===== config.mk =====
export PLATFORM = ihp-sg13g2
export DESIGN_NAME = alu_exec_unit
export DESIGN_NICKNAME = d
export VERILOG_FILES = /design/src/rtl/alu_exec_unit.sv
export SDC_FILE = /design/constraint.sdc
export NUM_CORES = 1
export LEC_CHECK = 0
export ABC_CLOCK_PERIOD_IN_PS = 4000
export BUFFER_PORTS_ARGS = -buffer_cell sg13g2_buf_2
export CELL_PAD_IN_SITES_DETAIL_PLACEMENT = 1
export CELL_PAD_IN_SITES_GLOBAL_PLACEMENT = 2
export CORE_MARGIN = 35
export CORE_UTILIZATION = 33
export DETAILED_ROUTE_END_ITERATION = 6
export MAX_ROUTING_LAYER = Metal4
export PLACE_DENSITY_LB_ADDON = 0.1
export SLEW_MARGIN = 30
export SYNTH_ARGS = -nofsm -noshare
export SYNTH_HDL_FRONTEND = slang
export SYNTH_SLANG_ARGS = --single-unit

===== constraint.sdc =====
create_clock -name clk -period 4 [get_ports clk]
set_clock_uncertainty 0.05 [all_clocks]
set_input_delay 1.2 -clock clk [delete_from_list [all_inputs] [get_ports clk]]
set_output_delay 1.2 -clock clk [all_outputs]
set_load 0.05 [all_outputs]

===== src/rtl/alu_exec_unit.sv =====
// Registered 32-bit ALU execution unit with a valid/ready request port and a 2-entry response FIFO.
// Optional feature: define ALU_SLT_EN to make op 111 a signed set-less-than.
module alu_exec_unit (
    input  logic        clk,
    input  logic        reset_n,
    input  logic        req_valid,
    output logic        req_ready,
    input  logic [31:0] req_a,
    input  logic [31:0] req_b,
    input  logic [2:0]  req_op,
    output logic        rsp_valid,
    input  logic        rsp_ready,
    output logic [31:0] rsp_z,
    output logic        rsp_ex,
    output logic        rsp_err,
    output logic [15:0] done_cnt
);

    localparam logic [2:0] OpAnd = 3'b000;
    localparam logic [2:0] OpOr  = 3'b001;
    localparam logic [2:0] OpAdd = 3'b010;
    localparam logic [2:0] OpSub = 3'b110;
    localparam logic [2:0] OpSlt = 3'b111;

    typedef struct packed {
        logic [31:0] z;
        logic        ex;
        logic        err;
    } rsp_entry_t;

    rsp_entry_t  entry_q [2];
    rsp_entry_t  new_entry;
    rsp_entry_t  head;
    logic [1:0]  count_q, count_d;
    logic        wr_ptr_q, rd_ptr_q;
    logic [15:0] done_cnt_q;
    logic        accept, pop;

    // Result is computed combinationally and captured into the FIFO on accept.
    always_comb begin
        new_entry.z   = 32'h0;
        new_entry.err = 1'b0;
        case (req_op)
            OpAnd: new_entry.z = req_a & req_b;
            OpOr:  new_entry.z = req_a | req_b;
            OpAdd: new_entry.z = req_a + req_b;
            OpSub: new_entry.z = req_a - req_b;
            OpSlt: begin
`ifdef ALU_SLT_EN
                new_entry.z = ($signed(req_a) < $signed(req_b)) ? 32'h1 : 32'h0;
`else
                new_entry.z = 32'h0;
`endif
            end
            default: begin
                new_entry.z   = 32'h0;
                new_entry.err = 1'b1;
            end
        endcase
        new_entry.ex = (new_entry.z == 32'h0);
    end

    // Ready depends only on the registered count, never on rsp_ready.
    assign req_ready = (count_q != 2'd2);
    assign rsp_valid = (count_q != 2'd0);
    assign accept    = req_valid && req_ready;
    assign pop       = rsp_valid && rsp_ready;

    always_comb begin
        count_d = count_q;
        unique case ({accept, pop})
            2'b10:   count_d = count_q + 2'd1;
            2'b01:   count_d = count_q - 2'd1;
            default: count_d = count_q;
        endcase
    end

    always_ff @(posedge clk or negedge reset_n) begin
        if (!reset_n) begin
            count_q    <= 2'd0;
            wr_ptr_q   <= 1'b0;
            rd_ptr_q   <= 1'b0;
            done_cnt_q <= 16'h0;
        end else begin
            count_q <= count_d;
            if (accept) begin
                wr_ptr_q <= ~wr_ptr_q;
            end
            if (pop) begin
                rd_ptr_q   <= ~rd_ptr_q;
                done_cnt_q <= done_cnt_q + 16'h1;
            end
        end
    end

    always_ff @(posedge clk or negedge reset_n) begin
        if (!reset_n) begin
            for (int i = 0; i < 2; i++) begin
                entry_q[i] <= '0;
            end
        end else if (accept) begin
            entry_q[wr_ptr_q] <= new_entry;
        end
    end

    assign head     = entry_q[rd_ptr_q];
    assign rsp_z    = rsp_valid ? head.z   : 32'h0;
    assign rsp_ex   = rsp_valid ? head.ex  : 1'b1;
    assign rsp_err  = rsp_valid ? head.err : 1'b0;
    assign done_cnt = done_cnt_q;

    count_in_range: assert property (@(posedge clk) disable iff (!reset_n) count_q <= 2'd2);

endmodule

### Word level (Yosys, flattened, before mapping)

Cells that the tools add are included.
Widths: inputs -> output; s select.

* flip-flop bits (word level): 88
* bits in latches: 0
* RAM bits: 0
* bits in read-only memories: 0
* input bits: 71
* output and inout port bits: 52
* word-level logic and storage cells: 51
* memories: 0

* add/subtract/negate cells: 5
* multiply operators: 0
* div/mod/pow operators: 0
* order comparisons: 3
* eq/ne operators: 7
* shifts and indexed selects: 0
* multiplexer cells: 12
* bitwise logic cells: 6
* reductions and logical operators: 8

Operators with widths (count)
* $mux 34: 4
* $pmux 32 s4: 1
* $bwmux 68: 1
* $demux 34 s1: 1
* $add 32x32->32: 1
* $and 32x32->32: 1
* $logic_not 32->1: 1
* $mux 32: 1
* $or 32x32->32: 1
* $sub 32x32->32: 1
* $add 16x1->16 const B: 1
* $eq 3x3->1 const B: 2
* $reduce_or 5->1: 1
* $ge 2x2->1 const B: 2
* $not 1->2: 2
* $pmux 2 s2: 1
* $reduce_bool 2->1: 2
* $eq 3x1->1 const B: 1
* $eq 3x2->1 const B: 1
* $logic_and 1x1->1: 3
* $logic_not 3->1: 1
* $mux 1: 3
* $add 2x1->2 const B: 1
* $eq 2x1->1 const B: 1
* 5 further kinds: 6

### Depth between registers and ports, before layout

Gate-level depths: netlist (run 1).

* depth after elaboration: 6
* depth in mapped cells: 22

### Worst setup path after synthesis (run 1)

No wires, ideal clock.

* path kind: input to register
* from: input port req_b[0]
* to: register entry_q[35] in the netlist's numbering
* setup time: 129 ps
* arrival time: 3734 ps
* data required time: 3821 ps
* setup slack: 87 ps
* stages: 20
* path buffers: 4
* cells stage by stage: buf_4 > or4_1 > buf_4 > buf_16 > nor3_2 > nand3_1 > a221oi_1 > buf_2 > xor2_1 > and2_1 > nand4_1 > a221oi_1 > a221oi_1 > or4_1 > xnor2_1 > a21o_1 > nand3b_1 > nor4_2 > nand4_1 > o21ai_1

* cells in the longest elaborated chain, start to end: 4
* elaborated cells between the ends (all ways): 7
* classes of those cells: 2 x add/sub; 2 x mux; 2 x bitwise; 1 x reduce/logical

RTL lines
* start: declaration: RTL line 9 `input logic [31:0] req_b,`
* $sub 32x32->32 (tied with other cells): RTL line 47 `OpSub: new_entry.z = req_a - req_b;`
* $pmux 32 s4 *: RTL line 43 `case (req_op)`
* $logic_not 32->1 *: RTL line 60 `new_entry.ex = (new_entry.z == 32'h0);`
* $bwmux 68 *: RTL line 102 `entry_q[wr_ptr_q] <= new_entry;`
* end signal: indexed assignment: RTL line 102
* end: declaration: RTL line 31 `rsp_entry_t entry_q [2];`

Every way passes the cells marked *; elsewhere a longest branch is shown, timed or not.
A chain may end at the register's enable or synchronous reset.

### Worst setup path after layout (run 1)

* from: input port req_op[0]
* to: register entry_q[1] in the netlist's numbering

* cells in the longest elaborated chain, start to end: 4
* elaborated cells between the ends (all ways): 7
* classes of those cells: 3 x eq/ne; 2 x mux; 2 x reduce/logical

RTL lines
* start: declaration: RTL line 10 `input logic [2:0] req_op,`
* $eq 3x3->1 (tied with other cells): RTL line 43
* $pmux 32 s4 *: RTL line 43
* $logic_not 32->1 *: RTL line 60
* $bwmux 68 *: RTL line 102

Marked as above.

==> results.cfg, run 1 <==
[power_and_ir_drop]
p_sw_uw = 1420
power.internal_uw = 2890
p_sw_share_pct = 32.9
combPwrFrac_pct = 37.0
p_leak_uw = 1.64
p_per_area_mw_per_mm2 = 217
power_frac_seq_pct = 42.5
ir_drop_mv = 5.25
p_clk_share_pct = 20.5

[sta]
post-route-period-util_pct = 95.3
slew_headroom_pct = 85.7
fanout_violations = 1
max_freq_mhz = 262
finalHoldViolCount = 0
finalHoldWorstSlack_ps = 230
slew_violations = 0
tightestPinTransition_ps = 358
min_period_ps = 3810
setup_violations = 0

[synthesis]
synth-main-ff-cell = dfrbpq_1
yosysWarnings = 1
synth_compound_area_share_pct = 23.6
synth_comb_area_leader = simple AND/OR/NAND/NOR gates
synth_top_cell_by_area = dfrbpq_1
syn_avg_cell_area_um2 = 12.3
synthSimpleGateAreaFrac_pct = 29.1
synth_area_leaders = dfrbpq_1 (27%), o21ai_1 (9.1%), nand2_1 (7.9%)
ys_seq_area_share_pct = 27.1
syn_area_mm2 = 0.0159
synthMuxAreaShare_pct = 1.94
synth_cell_types = 34
ys_ff_latch = 88
yosysTopAreaCellShare_pct = 27.1
synth_xor_area_share_pct = 9.21
syn_nets = 1367
synth_cells = 1296

[die]
nWellTaps = 0
start_util_pct = 33.7
io_pins = 123
die_area_mm2 = 0.0839
die_h_um = 290
rows = 57
die_w_um = 290
core_mm2 = 0.0473

[drt]
wl_mm = 47.3
viasPerCell = 5.97
wl_per_cell_um = 28.0
post-route-drc-count = 0
vias = 10084
postRouteAntennaNets = 0
drt_iter0_markers = 447
first_pass_iters = 4

[layout]
area_delta_synth_final_pct = 24.7
drive_above_1_share_pct = 12.6
fin_nets = 1754
nFillCells = 3662
final_area_mm2 = 0.0198
diodes = 0

[clocking]
ctsHoldBuffers = 0
cts_tree = done
worstSkewPairLatency_ps = 300
clockBufferDepth = 2
cts_made_buffers = 17
cts_htree_levels = 4
cts_sinks = 88
clk_pin_slew_ps = 30
ctsRootBufferMaster = buf_8

[critical_path]
cp-start-kind = primary input
worstPathRequired_ps = 4120
cp_max_fo = 7
crit_path_end_kind = flip-flop
setup.worst_path.class = in -> reg
crit_arrival_ps = 3940

[job]
drv_cap = 0

[status]
failed_checks = fanout limit
outcome = finished with violations

[grt]
grt_pass1_vias = 10935
grt_max_degree = 17
grtUsagemetal4_pct = 0
gr-usage-metal3_pct = 12.4
antenna_found_initial = 0
grt_usage_pct = 9.94
busiest_layer = Metal2
metal2_usage_pct = 16.7
overflow = 0
grt_pass1_wl_mm = 72.2

[hold_path]
holdCritPathClass = reg -> reg

[place]
portBuffers = 122
placed_area_mm2 = 0.0188
place_hpwl_mm = 40.1
place_congestion = 0.625
-- synthesized netlist by cell type (5+ instances only) --
library cell  number
a21o_1            26
a21oi_1          101
a221oi_1          45
a22oi_1           36
and2_1            29
and4_1             5
buf_1             92
buf_2             27
buf_4              7
dfrbpq_1          88
inv_1             61
mux2_1            17
nand2_1          174
nand2b_1          50
nand3_1           38
nand3b_1           6
nand4_1           25
nor2_1            83
nor2b_1           19
nor3_1            32
nor4_1            17
o21ai_1          159
or2_1             25
or3_1              7
or4_1              9
xnor2_1           75
xor2_1            26
-- critical path: stages --
cell and delay (ps):
buf_2 80, nand3b_1 160, buf_8 130, buf_2 90
mux2_1 120, and2_1 80, or4_1 240, nand3_1 70
buf_4 110, buf_1 70, a21o_1 130, nand2_1 90
a21oi_1 120, o21ai_1 80, a221oi_1 140, buf_2 120
nand3_1 110, nor4_2 170, nand4_1 170, nor4_2 200
nand4_1 160, o21ai_1 100
-- through the flow --
step	total power [uW]	TNS, ps	setup WS, ps	utilization [%]	instances
after floorplan	2870	0	86.6	-	1296
after global placement	3400	-1210	-266	39.7	1645
after detailed placement	3440	-1690	-304	39.7	1645
after CTS	4330	0	3.13	41.4	1670
after global routing	4560	-38.7	-26.1	42.0	1689
final	4310	0	187	42.0	1689
-- routing by layer --
layer / up-vias / share of wire, % / wire, um
Metal2: 4683 / 52 / 24500
Metal3: 77 / 47 / 22300
Metal4: 0 / 0.91 / 432
Metal5: - / 0 / 0
Metal1: 5324 / - / -
-- area by class of cell --
type | instances | area [um^2] | share of cell area, %
multi-input cells | 1019 | 10300 | 51.8
flip-flops and latches | 88 | 4310 | 21.7
repair buffers | 496 | 4130 | 20.8
clock buffers | 17 | 749 | 3.78
inverters | 61 | 332 | 1.67
clock inverters | 8 | 43.5 | 0.219
-- final timing paths --
kind | cells after the start | to | slack, ps | startpoint
max | 22 | entry_q[1] | 190 | req_op[0]
max in group asynchronous | 4 | entry_q[48] | 2020 | reset_n
max reg2reg | 14 | done_cnt[15] | 1640 | count_q[0]
min in group asynchronous | 1 | done_cnt[6] | 1090 | reset_n
min | 2 | entry_q[43] | 230 | entry_q[43]
min reg2reg | 2 | entry_q[43] | 230 | entry_q[43]
-- flip-flops by register name (all words and copies together), names as in the netlist --
register,flops
count_q,2
done_cnt,16
entry_q,68
rd_ptr_q,1
wr_ptr_q,1
-- placed cells by master (no fill, tap or decap), drive strengths merged, types with 29 or more instances in the layout --
cell | netlist | layout
buf | 128 | 513
nand2 | 174 | 174
o21ai | 159 | 159
a21oi | 103 | 103
dfrbpq | 88 | 88
nor2 | 87 | 87
xnor2 | 75 | 75
inv | 61 | 69
nand2b | 50 | 50
a221oi | 45 | 45
nand3 | 38 | 38
a22oi | 36 | 36
nor3 | 33 | 33
and2 | 29 | 29
-- kinds of logic (layout without fill, tap and decap cells) --
family                 after synthesis  in the layout
AO/OA/AOI/OAI                      369            369
XOR/XNOR                           101            101
buffers and inverters              189            582
flip-flops                          88             88
multiplexers                        17             17
AND/OR/NAND/NOR                    532            532
-- what timing repair did --
item                       4_1_cts  5_1_grt
setup endpoints to repair        0       11
gates resized for setup          0       20
setup buffers                    0       20
-- power by group through the flow --
stage | Clock, uW | Sequential, uW | Combinational [uW]
after CTS | 898 | 1840 | 1600
after detailed placement | 0 | 1850 | 1590
final | 885 | 1830 | 1590
after floorplan | 0 | 1840 | 1030
after global routing | 931 | 1870 | 1760
after global placement | 0 | 1840 | 1560
(Power assumes the default switching activity.)
==> inputs of run 2 (changes only) <==
--- a/config.mk
+++ b/config.mk
@@ -7,13 +7,9 @@
 export LEC_CHECK = 0
 export ABC_CLOCK_PERIOD_IN_PS = 4000
 export BUFFER_PORTS_ARGS = -buffer_cell sg13g2_buf_2
-export CELL_PAD_IN_SITES_DETAIL_PLACEMENT = 1
-export CELL_PAD_IN_SITES_GLOBAL_PLACEMENT = 2
-export CORE_MARGIN = 35
-export CORE_UTILIZATION = 33
+export CORE_UTILIZATION = 42
 export DETAILED_ROUTE_END_ITERATION = 6
 export MAX_ROUTING_LAYER = Metal4
-export PLACE_DENSITY_LB_ADDON = 0.1
 export SLEW_MARGIN = 30
 export SYNTH_ARGS = -nofsm -noshare
 export SYNTH_HDL_FRONTEND = slang
==> run 2 against run 1 <==
Compared with the run above:
- the flow still finishes with violations (fanout limit)
- total power down 1.8%
- die area down 37%
- largest power group unchanged
- cell count down 2.0%
- highest routed layer unchanged
==> results.cfg, run 2 (synthesis gave the netlist of run 1 again) <==
[status]
outcome = finished with violations
failed_checks = fanout limit

[clocking]
worstSkewPairLatency_ps = 290
cts_sinks = 88
cts_htree_levels = 4
cts_tree = done
clk_pin_slew_ps = 30
ctsHoldBuffers = 0
ctsRootBufferMaster = buf_8
cts_made_buffers = 17
clockBufferDepth = 2

[layout]
regMostFlops = entry_q
multi_input_area_mm2 = 0.0102
nFillCells = 2302
largest_reg_flops = 68
mostFrequentLayoutCell = buf_1
drive_above_1_share_pct = 11.8
final_area_mm2 = 0.0195
fin_nets = 1720
regArea_mm2 = 0.00431
area_delta_synth_final_pct = 22.2
layout_common_cells = buf_1 (304), nand2_1 (174), o21ai_1 (159)
diodes = 0

[job]
drv_cap = 0

[sta]
rsz0062_at_grt = yes
fanout_violations = 1
slew_headroom_pct = 87.3
tightestPinTransition_ps = 318
setup_violations = 0
post-route-period-util_pct = 98.7
slew_violations = 0
min_period_ps = 3950
max_freq_mhz = 253
finalHoldViolCount = 0

[drt]
wl_mm = 38.6
drt_iter0_markers = 594
wl_per_cell_um = 23.4
post-route-drc-count = 0
first_pass_iters = 4
viasPerCell = 6.05
postRouteAntennaNets = 0
vias = 10013

[grt]
antenna_found_initial = 0
overflow = 0
grt_max_degree = 17
grt_pass1_wl_mm = 61.1
grt_usage_pct = 13.3
grt_pass1_vias = 10008

[hold_path]
holdCritPathClass = reg -> reg
hold_depth = 1
hold_start = done_cnt[15]
hold_end = done_cnt[15]

[critical_path]
r2r-start = count_q[0]
ff2ff_path_depth = 14
r2r_end = done_cnt[15]
worstPathRequired_ps = 4120
cp-start-kind = primary input
crit_path_end_kind = flip-flop
r2r_slack_ps = 1750
setup.worst_path.class = in -> reg
crit_arrival_ps = 4060
cp_max_fo = 8
cp-startpoint = req_b[3]

[place]
portBuffers = 122
place_hpwl_mm = 32.3
place_congestion = 0.673
placed_area_mm2 = 0.0185

[die]
start_util_pct = 42.5
nWellTaps = 0
die_area_mm2 = 0.0527
io_pins = 123
die_w_um = 230
core_mm2 = 0.0375
die_h_um = 230
rows = 51

[power_and_ir_drop]
p_leak_uw = 1.21
p_per_area_mw_per_mm2 = 218
totalPowerFinal_uw = 4230
ir_drop_mv = 6.56
## run 2: changes by cell type in the layout (fill, tap and decap cells not counted), moves of 5 or more
cell,delta
buf_1,-23
buf_2,-5
buf_8,-6
nor4_1,+6
nor4_2,-6
## run 2: what timing repair did
action / CTS / global route
endpoints found under the setup margin: 3 / 9
pin swaps: 0 / 19
gates resized for setup: 1 / 12
setup buffers: 0 / 13
## run 2: area by class of cell
class                           count  share of cell area (%)
Clock buffer                       17                    3.85
Clock inverter                      8                   0.224
Inverter                           61                    1.71
Multi-Input combinational cell   1019                    52.5
Sequential cell                    88                    22.2
Timing Repair Buffer              462                    19.6
## run 2: worst max path at each step
stage                   to  slack (ps)  cells past startpoint
4_1_cts        entry_q[35]          20                     20
2_1_floorplan  entry_q[35]          90                     20
3_3_place_gp   entry_q[35]        -320                     21
6_report       entry_q[35]          50                     20
5_1_grt        entry_q[35]        -110                     19
3_5_place_dp   entry_q[35]        -340                     21
## run 2: critical path, cell delays in order
cell and delay (ps):
buf_16 60, or4_1 290, nor3_2 170, buf_8 130
nand3_1 90, a221oi_1 250, xor2_1 190, and2_2 150
nand4_1 120, a221oi_1 220, a22oi_1 200, buf_1 120
o21ai_1 110, buf_1 110, nand4_1 130, o21ai_1 60
nand2_1 70, mux2_2 180, nand4_1 110, o21ai_1 110
## run 2: power by group
part | switching, uW | internal (uW)
clock network | 272 | 604
registers | 132 | 1690
logic | 953 | 580
## run 2: layer usage
| metal | track usage [%] | vias to the layer above | part of all wire, % | wire [um] |
|---|---|---|---|---|
| Metal5 | - | - | 0 | 0 |
| Metal2 | 22.4 | 4505 | 49 | 19000 |
| Metal1 | - | 5258 | - | - |
| Metal3 | 16.3 | 250 | 47 | 18000 |
| Metal4 | 0.257 | 0 | 4.1 | 1570 |
## run 2: per-stage QoR
step | setup TNS, ps | hold slack, ps | util (%) | cells | setup WS, ps
after floorplan | 0 | 213 | - | 1296 | 86.6
after global placement | -1910 | 219 | 49.3 | 1618 | -316
after detailed placement | -2110 | 223 | 49.3 | 1618 | -344
after CTS | 0 | 231 | 51.4 | 1643 | 24.2
after global routing | -286 | 245 | 51.9 | 1655 | -110
final | 0 | 225 | 51.9 | 1655 | 51.9
==> inputs of run 3 (changes only) <==
--- a/config.mk
+++ b/config.mk
@@ -5,7 +5,7 @@
 export SDC_FILE = /design/constraint.sdc
 export NUM_CORES = 1
 export LEC_CHECK = 0
-export ABC_CLOCK_PERIOD_IN_PS = 4000
+export ABC_CLOCK_PERIOD_IN_PS = 4900
 export BUFFER_PORTS_ARGS = -buffer_cell sg13g2_buf_2
 export CORE_UTILIZATION = 42
 export DETAILED_ROUTE_END_ITERATION = 6
==> constraint.sdc (replaced) <==
create_clock -name clk -period 4.9 [get_ports clk]
set_clock_uncertainty 0.05 [all_clocks]
set_input_delay 1.47 -clock clk [delete_from_list [all_inputs] [get_ports clk]]
set_output_delay 1.47 -clock clk [all_outputs]
set_load 0.05 [all_outputs]
==> run 3 against run 2 <==
Compared with the run above:
- global-route usage is 0.54 points lower
- sequential cell count did not move
- core utilization shrank 4.6 points
- via count shrank 6.7%
- the flow still finishes with violations (fanout limit)
- non-clock buffer count decreased by 200
==> results.cfg, run 3 (synthesis gave the netlist of run 1 again) <==
[die]
die_area_mm2 = 0.0527
io_pins = 123
die_h_um = 230
core_mm2 = 0.0375
nWellTaps = 0
die_w_um = 230
start_util_pct = 42.5
rows = 51

[power_and_ir_drop]
p_sw_uw = 1090
power.internal_uw = 2300
ir_drop_mv = 4.03
power_frac_seq_pct = 44.0
p_per_area_mw_per_mm2 = 191
combPwrFrac_pct = 35.1
p_sw_share_pct = 32.1
p_clk_share_pct = 20.9
p_leak_uw = 1.30

[grt]
antenna_found_initial = 0
grt_max_degree = 17
grt_usage_pct = 12.7
grt_pass1_vias = 9354
overflow = 0
grt_pass1_wl_mm = 58.5

[place]
place_congestion = 0.652
portBuffers = 122
pre_cts_slack_ps = 192
place_hpwl_mm = 30.9

[layout]
largest_reg_flops = 68
area_delta_synth_final_pct = 11.4
layout_common_cells = nand2_1 (174), o21ai_1 (159), buf_1 (135)
diodes = 0
fin_nets = 1520
mostFrequentLayoutCell = nand2_1
regMostFlops = entry_q
drive_above_1_share_pct = 10.7

[sta]
slew_violations = 0
max_freq_mhz = 226
slew_headroom_pct = 83.7
post-route-period-util_pct = 90.4
tns_ps = 0
fin_ws_ps = 468
rsz0062_at_grt = no
finalHoldViolCount = 0
min_period_ps = 4430
setup_violations = 0
tightestPinTransition_ps = 408
fanout_violations = 1

[drt]
vias = 9347
drt_iter0_markers = 531
first_pass_iters = 5
viasPerCell = 6.42
wl_mm = 37.3
wl_per_cell_um = 25.6
postRouteAntennaNets = 0
post-route-drc-count = 0

[critical_path]
cp-startpoint = req_b[1]
setup.worst_path.class = in -> reg
r2r-start = count_q[1]
worstPathRequired_ps = 5010
crit_arrival_ps = 4540
cp_max_fo = 7
crit_path_end_kind = flip-flop
cp-start-kind = primary input

[status]
failed_checks = fanout limit
outcome = finished with violations

[clocking]
cts_sinks = 88
cts_htree_levels = 4
cts_made_buffers = 17
ctsRootBufferMaster = buf_8
clk_pin_slew_ps = 30
worstSkewPairLatency_ps = 290
cts_setup_buffers = 0
clockBufferDepth = 2
cts_resized = 0
cts_tree = done
ctsHoldBuffers = 0

[hold_path]
hold_start = done_cnt[15]
holdCritPathClass = reg -> reg

[job]
drv_cap = 0
run 3: cell types whose count changed in the layout (fill, tap and decap cells not counted), sizes merged:
cell  previous run  this run
buf            479       279
run 3: final cells by class:
class                      instances  area, um^2
clock buffer                      17         749
clock inverter                     8        43.5
fill                            2388       19700
inverter                          61         332
multi-input combinational       1019       10200
sequential                        88        4310
timing repair buffer             262        2130
run 3: metrics by stage:
step / instances / hold slack, ps / power (uW) / cell area, um^2 / utilization, %
finish: 1455 / 224 / 3390 / 17700 / 47.3
global route: 1455 / 240 / 3560 / 17700 / 47.3
CTS: 1455 / 231 / 3400 / 17700 / 47.3
detailed placement: 1430 / 223 / 2690 / 16900 / 45.2
global placement: 1430 / 219 / 2670 / 16900 / 45.2
floorplan: 1296 / 213 / 2350 / 15900 / -
run 3: worst paths after layout:
kind | end | slack [ps] | cells past startpoint
worst max register to register | done_cnt[15] | 2630 | 14
worst min-delay path | done_cnt[15] | 220 | 1
worst max-delay path | entry_q[35] | 470 | 18
worst min register to register | done_cnt[15] | 220 | 1
min in group asynchronous | done_cnt[14] | 1350 | 1
max in group asynchronous | entry_q[57] | 2660 | 4
run 3: worst max-delay path: stages:
cell and delay, ps:
buf_2 90, or4_1 330, buf_1 150, nor4_1 380, a221oi_1 160, o21ai_1 160
a221oi_1 150, o21ai_1 120, nand3_1 100, nor3_1 170, a21oi_2 170, o21ai_1 130
nand4_1 240, xnor2_1 160, o21ai_1 140, nor4_2 190, nand4_1 140, o21ai_1 100
run 3: power groups by stage:
stage | registers, uW | logic [uW] | clock network (uW)
2_1_floorplan | 1500 | 843 | 0
3_3_place_gp | 1490 | 1180 | 0
3_5_place_dp | 1500 | 1190 | 0
4_1_cts | 1490 | 1190 | 719
5_1_grt | 1510 | 1300 | 746
6_report | 1490 | 1190 | 709
run 3: layer usage:
metal,vias to the layer above,GRT usage (%),wire [um]
Metal1,4845,-,-
Metal2,4296,21.5,18300
Metal3,206,15.9,18000
Metal4,0,0,1010
Metal5,-,-,0
